### config.mk
export PLATFORM = ihp-sg13g2
export DESIGN_NAME = uart_rx_deserializer
export DESIGN_NICKNAME = d
export VERILOG_FILES = /design/src/rtl/uart_rx_pkg.sv /design/src/rtl/uart_par_calc.sv /design/src/rtl/uart_rx_deserializer.sv
export SDC_FILE = /design/constraint.sdc
export NUM_CORES = 1
export LEC_CHECK = 0
export BUFFER_PORTS_ARGS = -buffer_cell sg13g2_buf_2
export CAP_MARGIN = 10
export CORE_ASPECT_RATIO = 1.1
export CORE_MARGIN = 30
export CORE_UTILIZATION = 61
export CTS_CLUSTER_DIAMETER = 150
export DETAILED_ROUTE_END_ITERATION = 8
export PLACE_DENSITY = 0.83
export SLEW_MARGIN = 10
export SYNTH_ARGS = -nofsm -noshare
export SYNTH_HDL_FRONTEND = slang
export SYNTH_SLANG_ARGS = --single-unit
### constraint.sdc
create_clock -name CLK -period 2.2 [get_ports CLK]
set_clock_uncertainty 0.15 [all_clocks]
set_input_delay 0.33 -clock CLK [delete_from_list [all_inputs] [get_ports CLK]]
set_output_delay 0.33 -clock CLK [all_outputs]
set_load 0.03 [all_outputs]
### src/rtl/uart_rx_pkg.sv
// Shared UART RX types: deserializer states, parity-type encoding, counter width helper.
package uart_rx_pkg;

  typedef enum logic [1:0] {
    IDLE   = 2'd0,
    DATA   = 2'd1,
    PARITY = 2'd2,
    DONE   = 2'd3
  } rx_state_e;

  localparam logic PAR_EVEN = 1'b0;
  localparam logic PAR_ODD  = 1'b1;

  function automatic int cnt_w(input int data_width);
    return $clog2(data_width + 1);
  endfunction

endpackage

### src/rtl/uart_par_calc.sv
// Parity over the low i_len bits of a right-justified word; combinational, no flow control.
module uart_par_calc
  import uart_rx_pkg::*;
#(
  parameter  int DATA_WIDTH = 8,
  localparam int CNT_W      = cnt_w(DATA_WIDTH)
) (
  input  logic [DATA_WIDTH-1:0] i_word,
  input  logic [CNT_W-1:0]      i_len,
  input  logic                  i_par_type,
  output logic                  o_par
);

  logic [DATA_WIDTH-1:0] w_mask;
  logic                  w_xor;

  always_comb begin
    w_mask = '0;
    for (int i = 0; i < DATA_WIDTH; i++) begin
      w_mask[i] = (i < int'(i_len));
    end
  end

  assign w_xor = ^(i_word & w_mask);
  assign o_par = (i_par_type == PAR_ODD) ? ~w_xor : w_xor;

endmodule

### src/rtl/uart_rx_deserializer.sv
// Serial-to-parallel UART RX with runtime length/order/parity; P_DATA, par_err and
// data_valid appear one cycle after the final tick; no back-pressure, aborts on deser_en low.
module uart_rx_deserializer
  import uart_rx_pkg::*;
#(
  parameter  int DATA_WIDTH = 8,
  parameter  int EDGE_W     = 5,
  localparam int CNT_W      = cnt_w(DATA_WIDTH)
) (
  input  logic                  CLK,
  input  logic                  RST,
  input  logic                  deser_en,
  input  logic                  sampled_bit,
  input  logic [EDGE_W-1:0]     edge_cnt,
  input  logic [EDGE_W-1:0]     prescale,
  input  logic [3:0]            data_len,
  input  logic                  msb_first,
  input  logic                  par_en,
  input  logic                  par_type,
  output logic [DATA_WIDTH-1:0] P_DATA,
  output logic                  data_valid,
  output logic                  par_err,
  output logic                  busy,
  output logic [CNT_W-1:0]      bit_cnt
);

  rx_state_e             r_state, w_state_nxt;
  logic [DATA_WIDTH-1:0] r_shreg, r_pdata;
  logic [CNT_W-1:0]      r_bit_cnt, r_len;
  logic                  r_msb, r_par_en, r_par_type, r_par_err;

  logic                  w_tick, w_idle, w_msb, w_par_en;
  logic [EDGE_W-1:0]     w_tick_edge;
  logic [CNT_W-1:0]      w_len_in, w_len, w_cnt_base, w_cnt_inc;
  logic [DATA_WIDTH-1:0] w_shreg_base, w_shreg_shift, w_word_fin, w_word_par;
  logic                  w_data_tick, w_last, w_par_tick, w_fin_data, w_par_exp;

  function automatic logic [DATA_WIDTH-1:0] align(input logic [DATA_WIDTH-1:0] sh,
                                                  input logic [CNT_W-1:0]      len,
                                                  input logic                  msb);
    return msb ? sh : (sh >> (CNT_W'(DATA_WIDTH) - len));
  endfunction

  // prescale of 0 wraps so the tick lands on edge_cnt all-ones
  assign w_tick_edge = prescale - EDGE_W'(1);
  assign w_tick      = deser_en && (edge_cnt == w_tick_edge);
  assign w_idle      = (r_state == IDLE);

  always_comb begin
    w_len_in = CNT_W'(data_len);
    if (data_len == 4'd0 || int'(data_len) > DATA_WIDTH) w_len_in = CNT_W'(DATA_WIDTH);
  end

  // In IDLE the live configuration applies, so a tick on the start cycle is bit 0
  assign w_len        = w_idle ? w_len_in  : r_len;
  assign w_msb        = w_idle ? msb_first : r_msb;
  assign w_par_en     = w_idle ? par_en    : r_par_en;
  assign w_cnt_base   = w_idle ? '0 : r_bit_cnt;
  assign w_cnt_inc    = w_cnt_base + CNT_W'(1);
  assign w_shreg_base = w_idle ? '0 : r_shreg;
  assign w_shreg_shift = w_msb ? {w_shreg_base[DATA_WIDTH-2:0], sampled_bit}
                               : {sampled_bit, w_shreg_base[DATA_WIDTH-1:1]};

  assign w_data_tick = w_tick && (w_idle || r_state == DATA);
  assign w_last      = w_data_tick && (w_cnt_inc == w_len);
  assign w_par_tick  = w_tick && (r_state == PARITY);
  assign w_fin_data  = w_last && !w_par_en;
  assign w_word_fin  = align(w_shreg_shift, w_len, w_msb);
  assign w_word_par  = align(r_shreg, r_len, r_msb);

  uart_par_calc #(.DATA_WIDTH(DATA_WIDTH)) u_par_calc (
    .i_word     (w_word_par),
    .i_len      (r_len),
    .i_par_type (r_par_type),
    .o_par      (w_par_exp)
  );

  always_comb begin
    w_state_nxt = r_state;
    case (r_state)
      IDLE:    if (deser_en) w_state_nxt = w_last ? (w_par_en ? PARITY : DONE) : DATA;
      DATA: begin
        if (!deser_en)   w_state_nxt = IDLE;
        else if (w_last) w_state_nxt = w_par_en ? PARITY : DONE;
      end
      PARITY: begin
        if (!deser_en)       w_state_nxt = IDLE;
        else if (w_par_tick) w_state_nxt = DONE;
      end
      DONE:    w_state_nxt = IDLE;
      default: w_state_nxt = IDLE;
    endcase
  end

  always_ff @(posedge CLK) begin
    if (RST) r_state <= IDLE;
    else     r_state <= w_state_nxt;
  end

  always_ff @(posedge CLK) begin
    if (RST) begin
      r_shreg    <= '0;
      r_pdata    <= '0;
      r_bit_cnt  <= '0;
      r_len      <= '0;
      r_msb      <= 1'b0;
      r_par_en   <= 1'b0;
      r_par_type <= PAR_EVEN;
      r_par_err  <= 1'b0;
    end else begin
      if (w_idle && deser_en) begin
        r_len      <= w_len_in;
        r_msb      <= msb_first;
        r_par_en   <= par_en;
        r_par_type <= par_type;
      end
      if (w_data_tick) begin
        r_shreg   <= w_shreg_shift;
        r_bit_cnt <= w_cnt_inc;
      end else if (w_idle && deser_en) begin
        r_shreg   <= '0;
        r_bit_cnt <= '0;
      end else if (!deser_en && (r_state == DATA || r_state == PARITY)) begin
        r_bit_cnt <= '0;
      end
      if (w_fin_data) begin
        r_pdata   <= w_word_fin;
        r_par_err <= 1'b0;
      end else if (w_par_tick) begin
        r_pdata   <= w_word_par;
        r_par_err <= (sampled_bit != w_par_exp);
      end
    end
  end

  assign P_DATA     = r_pdata;
  assign data_valid = (r_state == DONE);
  assign par_err    = r_par_err;
  assign busy       = (r_state != IDLE);
  assign bit_cnt    = r_bit_cnt;

endmodule

Word-level counts from Yosys, hierarchy flattened
Index checks and enable logic that the tools add are counted.
{ "classes": {"addsub": 4, "mul": 0, "div": 0, "order_cmp": 9, "eq_ne": 9, "shift": 2, "n_mux": 25, "bitwise_logic": 2, "reduce_logical": 21} }
{ "op_table": {"columns": ["operator", "n"], "rows": [
  ["8-bit 2-to-1 mux", 8],
  ["4-bit 2-to-1 mux", 6],
  ["3-bit by 4-bit less-than comparator with 1-bit output, first input constant", 4],
  ["8-bit by 4-bit >> shifter with 8-bit output", 2],
  ["2-bit 2-to-1 mux", 6],
  ["8-bit bitwise AND", 1],
  ["1-bit by 4-bit less-than comparator with 1-bit output, first input constant", 2],
  ["2-bit by 4-bit less-than comparator with 1-bit output, first input constant", 2],
  ["2-bit case mux with 4 select lines", 1],
  ["8-bit XOR reduction", 1],
  ["4-bit subtractor, first input constant", 2],
  ["1-bit logical AND", 7],
  ["3-bit != test, second input constant", 2],
  ["2-bit nonzero test", 3],
  ["5-bit == test", 1],
  ["5-bit by 1-bit subtractor with 5-bit output, second input constant", 1],
  ["4-bit by 1-bit adder with 4-bit output, second input constant", 1],
  ["2-bit == test, second input constant", 2],
  ["4-bit == test", 1],
  ["4-bit > comparator, second input constant", 1],
  ["4-bit logical NOT", 1],
  ["1-bit 2-to-1 mux", 4],
  ["1-bit logical OR", 3],
  ["3-bit AND reduction", 1],
  ["8 further kinds", 9]
]} }
{ "word_totals": {"ff_bits": 30, "latchBits": 0, "mem_bits_rw": 0, "rom_bits": 0, "inputBits": 21, "output_inout_bits": 15, "mem_count": 0} }

Depth between registers and ports, before layout
Gate-level depths: netlist of run 1.
{ "logic_depth": {"depth_word": 9, "mapped_depth": 12, "ltp_nobuf": 10} }

Modules after synthesis
From an unflattened synthesis of run 1, not the netlist that was laid out.
{ "hier_totals": {"cells_unflattened": 417, "hier_area_um2": 5464.4} }
{ "modules_own_cells": {"columns": ["mod", "n_inst", "cells_per_inst", "area_per_inst_um2"], "rows": [
  ["uart_rx_deserializer", 1, 396, 5210.4],
  ["uart_par_calc", 1, 21, 254.0]
]} }

Worst setup path before layout of run 1
No wires, ideal clock.
{ "synth_path": {"kind": "in2reg", "from": "input edge_cnt[4]", "to": "register r_par_err, in the netlist par_err", "setup_ns": 0.119, "arrival_time_ns": 1.480, "t_required_ns": 1.931, "slack_ns": 0.451, "stages": 10, "path_buffers": 1, "path_cell_list": "xor2_1 > nor4_1 > a21o_1 > nand4_1 > buf_2 > nor4_2 > nor2_2 > nand3b_1 > mux2_1 > nand2_2"} }
{ "synth_between": {"elab_chain_cells": 6, "word_cells_on_any_way": 7, "cone_classes": "eq/ne (1); reduce/logical (6)"} }
{ "synth_lines": {"columns": ["element", "line_no", "text"], "rows": [
  ["start, declared", "uart_rx_deserializer.sv:14", "input logic [EDGE_W-1:0] edge_cnt,"],
  ["5-bit == test *", "uart_rx_deserializer.sv:46", "assign w_tick = deser_en && (edge_cnt == w_tick_edge);"],
  ["1-bit logical AND *", "uart_rx_deserializer.sv:46", null],
  ["1-bit logical AND", "uart_rx_deserializer.sv:64", "assign w_data_tick = w_tick && (w_idle || r_state == DATA);"],
  ["1-bit logical AND", "uart_rx_deserializer.sv:65", "assign w_last = w_data_tick && (w_cnt_inc == w_len);"],
  ["1-bit logical AND", "uart_rx_deserializer.sv:67", "assign w_fin_data = w_last && !w_par_en;"],
  ["2-bit OR reduction (no source line)", null, null],
  ["end signal, assigned", "uart_rx_deserializer.sv:131", "r_par_err <= (sampled_bit != w_par_exp);"],
  ["end, declared", "uart_rx_deserializer.sv:30", "logic r_msb, r_par_en, r_par_type, r_par_err;"]
]} }
Every way passes the cells marked *; elsewhere a longest branch is shown, timed or not.
A chain may end at the register's enable or synchronous reset.

Worst setup path after layout of run 1
{ "layout_path": {"from": "register r_len[0]", "to": "register r_par_err, in the netlist par_err"} }
{ "layout_between": {"elab_chain_cells": 8, "word_cells_on_any_way": 21, "cone_classes": "add/sub (1); order compare (8); eq/ne (2); shift (1); mux (3); bitwise (2); reduce/logical (4)"} }
{ "layout_lines": {"columns": ["element", "line_no", "text"], "rows": [
  ["start, declared", "uart_rx_deserializer.sv:29", "logic [CNT_W-1:0] r_bit_cnt, r_len;"],
  ["start signal, assigned", "uart_rx_deserializer.sv:112", "r_len <= w_len_in;"],
  ["4-bit subtractor", "uart_rx_deserializer.sv:41", "return msb ? sh : (sh >> (CNT_W'(DATA_WIDTH) - len));"],
  ["8-bit by 4-bit >> shifter with 8-bit output", "uart_rx_deserializer.sv:41", null],
  ["8-bit 2-to-1 mux", "uart_rx_deserializer.sv:41", null],
  ["8-bit bitwise AND", "uart_par_calc.sv:24", "assign w_xor = ^(i_word & w_mask);"],
  ["8-bit XOR reduction", "uart_par_calc.sv:24", null],
  ["1-bit NOT", "uart_par_calc.sv:25", "assign o_par = (i_par_type == PAR_ODD) ? ~w_xor : w_xor;"],
  ["1-bit 2-to-1 mux", "uart_par_calc.sv:25", null],
  ["1-bit != test", "uart_rx_deserializer.sv:131", null]
]} }
Several ways; a longest one is shown, not always the timed one.

==> reports/results.txt, run 1 <==
Fillers: 477
Avg WL per Cell: 24.7 um
number of cell rows: 26
Starting Density: 61.6%
layout cell share with drive strength beyond 1: 11.0%
insertion delay to the later sink of the worst-skew pair: 0.23 ns
IO Port Bufs: 35
compound-gate portion of the synthesized area: 17.1%
Worst Path Required: 2.16 ns
Seq/Total Area, Yosys: 27.2%
clk sinks: 30
r2r endpoint: par_err$_SDFFE_PP0P_
Die Y: 159 um
simple-gate share of the synthesized area: 29.1%
placed cells: 469
outcome: complete, no violations
post-synth top area cell: dfrbpq_1
worst setup margin: 0.224 ns
Setup CP Type: flip-flop to flip-flop
TritonCTS Buffers: 9
crit path capture type: flip-flop
die width: 150 um
synthesized area: 5410 sq um
crit-path max FO: 8
mux contribution to synthesized area: 12.4%
Max-slew headroom: 90.5%
commonest cells after routing, fill and taps aside: nand2_1, nor2_1, buf_1
syn avg cell area: 13.3 sq um
hpwl dp: 9560 um
first-pass GRT wire length: 18600 um
CTS root buffer: buf_4
Tapcell Cnt: 0
Synth top area share: 27.2%
WHS Path Cells: 3
1st-iter DRT viols: 308
Syn Inst Count: 408
post-route insts no fill: 480
Clock Path Buffers: 2
Total Routed Length: 11800 um
XOR/XNOR share of the synthesized area: 4.56%
Slew @ Worst Pin: 0.239 ns
GRT Residual Overflow: 0
DR pass1 iterations: 6
Seq cells post-synth: 30
power per cell area: 208 nW/um^2
Post-Place Setup Slack: 0.233 ns
DR vias/cell: 6.46
worst min path class: input port to flip-flop
reg2reg start: r_len[0]$_SDFFE_PP0P_
period utilization: 89.8%
Reg2Reg Setup Slack: 0.22 ns
ANT cells: 0
Fmax: 506 MHz
number of global-route vias before repair: 3016
Cell variety after synth: 37
Worst IR Drop VDD: 0.00307 V
H-Tree Level Count: 3
largest net degree at the start of global routing: 9
main combinational cell family by area after synthesis: simple AND/OR/NAND/NOR gates
IO Count: 36
Final ANT Viol Nets: 0
GR Util All Layers: 6.88%
slowest stage delay, CP: 0.25 ns
number of setup violations in the final report: 0
Post-CTS Hold Buffers: 0
Critical path origin: r_len[0]$_SDFFE_PP0P_
Final Max Slew Viols: 0
leakage: 0.198 uW
Yosys warning count: 1
crit path time final: 1.98 ns
max-fanout violation count: 0
vias: 3099
CTS tree: built
Critical Path AT: 1.93 ns
nets: 501
routability cong.: 0.521
core area: 8770 sq um
RSZ-0062 raised after global routing: no
top post-synthesis cells by area: dfrbpq_1, nand2_1, mux2_1
DRC Markers: 0
# resized after CTS: 0
Worst setup SP type: flip-flop
die area: 23800 sq um
final hold viol count: 0
initial antenna violation count: 0
crit-path cells: buf_1 > buf_1 > mux4_1 > a221oi_1 > a221oi_1 > xnor2_1 > xnor2_1 > mux2_1 > nand2_2
area grow syn2layout: 10.1%
setup tns final: 0 ns
Setup Buffers After CTS: 0
crit path capture: par_err$_SDFFE_PP0P_
commonest non-fill, non-tap cell in the layout: nand2_1
Worst Reg-to-Reg Cells: 9
CTS clk-pin slew, worst paths: 0.05 ns
slowest stage cell, crit path: a221oi_1
max_cap viols: 0
-- through the flow --
step | utilization [%] | total power (uW) | hold slack, ns | cell area [sq um]
6_report | 67.9 | 1240 | 0.131 | 5950
5_1_grt | 67.9 | 1290 | 0.115 | 5950
4_1_cts | 67.9 | 1250 | 0.115 | 5950
3_5_place_dp | 66.3 | 949 | 0.157 | 5810
3_3_place_gp | 66.3 | 944 | 0.151 | 5810
2_1_floorplan | - | 908 | 0.137 | 5620
-- worst max-delay path: cells and delay by family (launching register included) --
kind,cells,cell delay (ns)
AOI/OAI and AO/OA,2,0.43
xor gates and xnor gates,2,0.23
buffers and inverters,2,0.39
DFF,1,0.22
muxes,2,0.39
and+or+nand+nor,1,0.03
-- where the power goes --
| group | internal [uW] | switching [uW] | total (uW) |
|---|---|---|---|
| clock | 152 | 141 | 293 |
| sequential | 746 | 6.23 | 752 |
| combinational | 81.8 | 112 | 194 |
-- worst min-delay path by stage --
| stage | start | endpoint | slack, ns |
|---|---|---|---|
| 6_report | par_type | r_par_type$_SDFFE_PP0P_ | 0.13 |
| 5_1_grt | par_type | r_par_type$_SDFFE_PP0P_ | 0.12 |
| 4_1_cts | par_type | r_par_type$_SDFFE_PP0P_ | 0.12 |
| 3_5_place_dp | r_par_type$_SDFFE_PP0P_ | r_par_type$_SDFFE_PP0P_ | 0.16 |
| 3_3_place_gp | r_par_type$_SDFFE_PP0P_ | r_par_type$_SDFFE_PP0P_ | 0.15 |
| 2_1_floorplan | r_par_en$_SDFFE_PP0P_ | r_par_en$_SDFFE_PP0P_ | 0.14 |
-- Yosys cell counts, drive strengths merged --
cell type  instances
and3               5
dfrbpq            30
mux4               8
mux2              20
or4                1
nand2             50
nand4              3
and2               9
a22oi             19
nor3              13
nor2b             13
nand3             17
inv               18
or2                4
a221oi             7
nand2b             8
xnor2             12
a21o               5
xor2               5
o21ai             28
buf               42
nand3b             6
or3                5
a21oi             33
nor2              43
nor4               3
tiehi              1
-- logic make-up (layout without fill, tap and decap cells) --
group	after synthesis	in the layout
muxes	28	28
and+or+nand+nor	180	180
xor gates and xnor gates	17	17
buffers and inverters	60	103
AOI/OAI and AO/OA	92	92
other	1	30
DFF	30	30
-- per-layer routing --
metal	track usage [%]	routed length [um]	up-vias
Metal5	0	101	-
Metal4	0.786	1180	9
Metal3	9.67	4770	181
Metal2	17.9	5790	1357
Metal1	-	-	1552
-- cell type report --
| class | count | area [sq um] | area share, % |
|---|---|---|---|
| tie cells | 30 | 218 | 3.66 |
| multi-input cells | 317 | 3410 | 57.3 |
| clock inverters | 2 | 10.9 | 0.183 |
| inverters | 18 | 111 | 1.86 |
| flip-flops and latches | 30 | 1470 | 24.7 |
| clock buffers | 9 | 131 | 2.19 |
| repair buffers | 74 | 602 | 10.1 |
-- sequential cells by signal, indices dropped and copies added, names as in the netlist --
signal / flops
r_shreg: 8
r_msb: 1
bit_cnt: 4
P_DATA: 8
r_len: 4
r_par_type: 1
r_par_en: 1
par_err: 1
r_state: 2
Power figures use the tool's default switching activity.
==> run 2, diff against run 1 <==
- CORE_ASPECT_RATIO: 1.1 -> default
==> reports/results.txt, run 2 (synthesized netlist as in run 1, its figures left out) <==
Clock Path Buffers: 2 (unchanged)
power per cell area: 209 nW/um^2 (+0.17%)
Avg WL per Cell: 25.1 um (+1.8%)
Critical Path AT: 1.97 ns (+0.04 ns)
Fillers: 439 (-8.0%)
period utilization: 92.0% (+2.1 points)
H-Tree Level Count: 3 (unchanged)
GRT Residual Overflow: 0 (unchanged)
hpwl dp: 9510 um (-0.55%)
Clock power frac: 23.5% (about the same)
multi-input logic area: 3410 sq um (unchanged)
nets: 498 (-0.60%)
die width: 154 um (+2.9%)
Max-slew headroom: 86.4% (-4.1 points)
Area after DPL: 5790 sq um (-0.37%)
die area: 23800 sq um (about the same)
crit path capture type: flip-flop
Final Max Slew Viols: 0 (unchanged)
DRC Markers: 0 (unchanged)
Post-CTS Hold Buffers: 0 (unchanged)
core area: 8490 sq um (-3.2%)
setup tns final: 0 ns (unchanged)
Sw Ratio: 20.8% (-0.13 points)
max-fanout violation count: 0 (unchanged)
largest net degree at the start of global routing: 9 (unchanged)
Worst Reg-to-Reg Cells: 12 (+3)
Pint: 980 uW (about the same)
number of global-route vias before repair: 3020 (+0.13%)
CTS tree: built
layout cell share with drive strength beyond 1: 11.1% (+0.069 points)
commonest non-fill, non-tap cell in the layout: nand2_1
1st-iter DRT viols: 252 (-18%)
Tapcell Cnt: 0 (unchanged)
switching power: 257 uW (-0.82%)
# resized after CTS: 0 (unchanged)
Flop pwr share: 60.9% (+0.2 points)
crit-path max FO: 7 (-1)
crit path time final: 2.02 ns (+0.0472 ns)
Setup Buffers After CTS: 0 (unchanged)
number of setup violations in the final report: 0 (unchanged)
TritonCTS Buffers: 9 (unchanged)
area grow syn2layout: 9.69%
Setup CP Type: flip-flop to flip-flop
Die Y: 154 um (-2.9%)
worst hold slack: 0.0978 ns (-0.0336 ns)
vias: 3131 (+1.0%)
routability cong.: 0.502 (-3.6%)
RSZ-0062 raised after global routing: no
logic gate share of total power: 15.6% (about the same)
final hold viol count: 0 (unchanged)
finished layout cell area: 5930 sq um (-0.37%)
storage element area: 1470 sq um (unchanged)
Reg2Reg Setup Slack: 0.18 ns (-0.05 ns)
reg2reg start: r_state[0]$_SDFFE_PP0P_
first-pass GRT wire length: 18900 um (+1.4%)
Total Routed Length: 12000 um (+1.1%)
GR Util All Layers: 6.89% (+0.011 points)
r2r endpoint: P_DATA[1]$_SDFFE_PP0P_
commonest cells after routing, fill and taps aside: nand2_1, nor2_1, buf_2
Final ANT Viol Nets: 0 (unchanged)
max_cap viols: 0 (unchanged)
Critical path origin: r_state[0]$_SDFFE_PP0P_
IO Count: 36 (unchanged)
DR pass1 iterations: 5 (-1)
insertion delay to the later sink of the worst-skew pair: 0.23 ns (about the same)
crit path capture: P_DATA[1]$_SDFFE_PP0P_
Worst Path Required: 2.15 ns (about the same)
number of cell rows: 24 (-7.7%)
IO Port Bufs: 35 (unchanged)
outcome: complete, no violations
CTS root buffer: buf_4
Slew @ Worst Pin: 0.342 ns (+0.104 ns)
worst min path class: input port to flip-flop
ANT cells: 0 (unchanged)
post-route insts no fill: 477 (-0.63%)
Worst setup SP type: flip-flop
Worst IR Drop VDD: 0.00335 V (+9.0%)
CTS clk-pin slew, worst paths: 0.04 ns (about the same)
leakage: 0.183 uW (-7.7%)
clk sinks: 30 (unchanged)
initial antenna violation count: 0 (unchanged)
placed cells: 466 (-0.64%)
Fmax: 494 MHz (-2.3%)
Starting Density: 63.7% (+2.1 points)
DR vias/cell: 6.56 (+1.7%)
[run 2: through the flow]
step / setup slack [ns] / total power [uW] / util (%)
2_1_floorplan: 0.451 / 908 / -
3_3_place_gp: 0.236 / 945 / 68.2
3_5_place_dp: 0.195 / 949 / 68.2
4_1_cts: 0.216 / 1240 / 69.9
5_1_grt: 0.0547 / 1280 / 69.9
6_report: 0.177 / 1240 / 69.9
[run 2: critical path, stage by stage, from the launching register on]
cell	delay, ns
dfrbpq_1	0.23
nor2_2	0.21
buf_1	0.17
buf_1	0.17
buf_1	0.17
a21o_1	0.17
and2_1	0.11
a21oi_1	0.03
a22oi_1	0.14
nand2b_1	0.10
nand3_1	0.10
a21oi_1	0.09
nor2_1	0.04
[run 2: cell type report]
type / instances / share of cell area, %
tie: 30 / 3.67
multi-input combinational: 317 / 57.5
clock buffer: 9 / 2.20
timing repair buffer: 71 / 9.79
inverter: 18 / 1.87
sequential: 30 / 24.8
clock inverter: 2 / 0.183
[run 2: worst min-delay path by stage]
stage	from	end	slack, ns	depth (start not counted)
6_report	RST	P_DATA[2]$_SDFFE_PP0P_	0.1	2
5_1_grt	RST	P_DATA[2]$_SDFFE_PP0P_	0.07	2
4_1_cts	RST	P_DATA[2]$_SDFFE_PP0P_	0.09	2
3_5_place_dp	par_err$_SDFFE_PP0P_	par_err$_SDFFE_PP0P_	0.16	2
3_3_place_gp	par_err$_SDFFE_PP0P_	par_err$_SDFFE_PP0P_	0.15	2
2_1_floorplan	r_par_en$_SDFFE_PP0P_	r_par_en$_SDFFE_PP0P_	0.14	2
[run 2: routing by layer]
| layer | track usage (%) | routed length, um | share of wire [%] |
|---|---|---|---|
| Metal4 | 0.0572 | 813 | 6.8 |
| Metal2 | 17.6 | 6040 | 50 |
| Metal3 | 10.7 | 5040 | 42 |
| Metal5 | 0 | 79 | 0.66 |
[run 2: power groups by stage]
stage	clock, uW	sequential (uW)	combinational (uW)
finish	291	754	193
detailed placement	0	762	188
floorplan	0	757	151
CTS	298	753	189
global placement	0	762	183
global route	322	754	209
==> run 3, diff against run 2 <==
- clock period: 2.2 -> 2.4 ns (I/O delays scaled with it)
==> reports/results.txt, run 3 (synthesized netlist as in run 1, its figures left out) <==
Setup CP Type: flip-flop to flip-flop
Fillers: 459 (+4.6%)
Post-CTS Hold Buffers: 0 (unchanged)
Pint: 898 uW (-8.3%)
hpwl dp: 9600 um (+1.0%)
period utilization: 85.7% (-6.2 points)
Tapcell Cnt: 0 (unchanged)
Die Y: 154 um (unchanged)
CP delay by family, top: simple AND/OR/NAND/NOR gates
final hold viol count: 0 (unchanged)
layout cell share with drive strength beyond 1: 11.2% (+0.047 points)
Final ANT Viol Nets: 0 (unchanged)
clk sinks: 30 (unchanged)
slowest stage delay, CP: 0.24 ns (about the same)
ANT cells: 0 (unchanged)
crit path time final: 2.06 ns (+0.0341 ns)
# resized after CTS: 0 (unchanged)
max_cap viols: 0 (unchanged)
number of global-route vias before repair: 2944 (-2.5%)
die width: 154 um (unchanged)
crit-path cells: nor2_2 > buf_4 > inv_8 > buf_1 > nor3_1 > or2_1 > nand3_1 > a21o_1 > o21ai_1 > a21oi_1 > a21oi_1
die area: 23800 sq um (unchanged)
Worst IR Drop VDD: 0.00248 V (-26%)
GRT Residual Overflow: 0 (unchanged)
Worst setup SP type: flip-flop
DRC Markers: 0 (unchanged)
nets: 496 (-0.40%)
number of cell rows: 24 (unchanged)
Total Routed Length: 11700 um (-2.4%)
worst hold slack: 0.158 ns (+0.0602 ns)
most frequent cell on the critical path: a21oi_1
CTS tree: built
number of setup violations in the final report: 0 (unchanged)
Sw Ratio: 20.4% (-0.44 points)
Buf/Inv on CP: 3 (unchanged)
leakage: 0.179 uW (-2.0%)
logic gate share of total power: 15.6% (about the same)
Slew @ Worst Pin: 0.348 ns (+0.00584 ns)
H-Tree Level Count: 3 (unchanged)
RSZ-0062 raised after global routing: no
Critical Path AT: 2.00 ns (+0.03 ns)
DR vias/cell: 6.52 (-0.73%)
Flop pwr share: 61.3% (+0.4 points)
largest net degree at the start of global routing: 9 (unchanged)
area grow syn2layout: 9.53%
GR Util All Layers: 6.76% (-0.13 points)
outcome: complete, no violations
DR pass1 iterations: 4 (-1)
Final Max Slew Viols: 0 (unchanged)
Fmax: 486 MHz (-1.7%)
switching power: 230 uW (-11%)
power per cell area: 190 nW/um^2 (-8.7%)
worst min path class: flip-flop to flip-flop
crit-path max FO: 8 (+1)
routability cong.: 0.505 (+0.60%)
setup tns final: 0 ns (unchanged)
Setup Buffers After CTS: 0 (unchanged)
crit path capture type: flip-flop
slowest stage cell, crit path: dfrbpq_1
first-pass GRT wire length: 18700 um (-1.0%)
max-fanout violation count: 0 (unchanged)
Clock Path Buffers: 2 (unchanged)
IO Port Bufs: 35 (unchanged)
CTS root buffer: buf_4
Starting Density: 63.7% (unchanged)
1st-iter DRT viols: 207 (-18%)
Clock power frac: 23.2% (-0.3 points)
initial antenna violation count: 0 (unchanged)
vias: 3095 (-1.1%)
Worst Path Required: 2.34 ns (+0.19 ns)
commonest cells after routing, fill and taps aside: nand2_1, nor2_1, buf_2
insertion delay to the later sink of the worst-skew pair: 0.22 ns (about the same)
Avg WL per Cell: 24.6 um (-2.0%)
core area: 8490 sq um (unchanged)
commonest non-fill, non-tap cell in the layout: nand2_1
TritonCTS Buffers: 9 (unchanged)
Max-slew headroom: 86.1% (-0.23 points)
CTS clk-pin slew, worst paths: 0.04 ns (about the same)
IO Count: 36 (unchanged)
run 3: cell type report:
class	instances	area, sq um	share of cell area [%]
multi-input cells	317	3410	57.6
flip-flops and latches	30	1470	24.8
repair buffers	69	572	9.65
tie cells	30	218	3.68
clock buffers	9	131	2.21
inverters	18	111	1.87
clock inverters	2	10.9	0.184
run 3: path summary, 6_finish.rpt:
path / startpoint / end / slack (ns) / cells past startpoint
worst min register to register: par_err$_SDFFE_PP0P_ / par_err$_SDFFE_PP0P_ / 0.16 / 2
worst max register to register: r_state[0]$_SDFFE_PP0P_ / P_DATA[2]$_SDFFE_PP0P_ / 0.34 / 11
worst min-delay path: par_err$_SDFFE_PP0P_ / par_err$_SDFFE_PP0P_ / 0.16 / 2
worst max-delay path: r_state[0]$_SDFFE_PP0P_ / P_DATA[2]$_SDFFE_PP0P_ / 0.34 / 11
run 3: stage by stage:
stage          area [sq um]  setup WS (ns)  util, %  total power, uW  cells
2_1_floorplan          5620          0.621        -              832    437
3_3_place_gp           5780          0.432     68.1              866    464
3_5_place_dp           5780          0.378     68.1              870    464
4_1_cts                5920          0.381     69.8             1130    475
5_1_grt                5920          0.231     69.8             1170    475
6_report               5920          0.342     69.8             1130    475
run 3: power groups by stage:
stage | registers (uW) | logic [uW] | clock network (uW)
4_1_cts | 691 | 173 | 268
6_report | 691 | 176 | 261
3_3_place_gp | 698 | 167 | 0
2_1_floorplan | 694 | 139 | 0
3_5_place_dp | 698 | 172 | 0
5_1_grt | 691 | 191 | 286
run 3: routing by layer:
layer	vias up	track usage (%)	routed length (um)
Metal1	1547	-	-
Metal2	1376	18.5	6180
Metal3	166	9.58	4670
Metal4	6	0	759
Metal5	-	0	72
run 3: worst register-to-register path: stages, from the launching register on:
cell      delay, ns
dfrbpq_1       0.24
nor2_2         0.19
buf_4          0.19
inv_8          0.04
buf_1          0.08
nor3_1         0.22
or2_1          0.16
nand3_1        0.11
a21o_1         0.19
o21ai_1        0.12
a21oi_1        0.12
a21oi_1        0.11
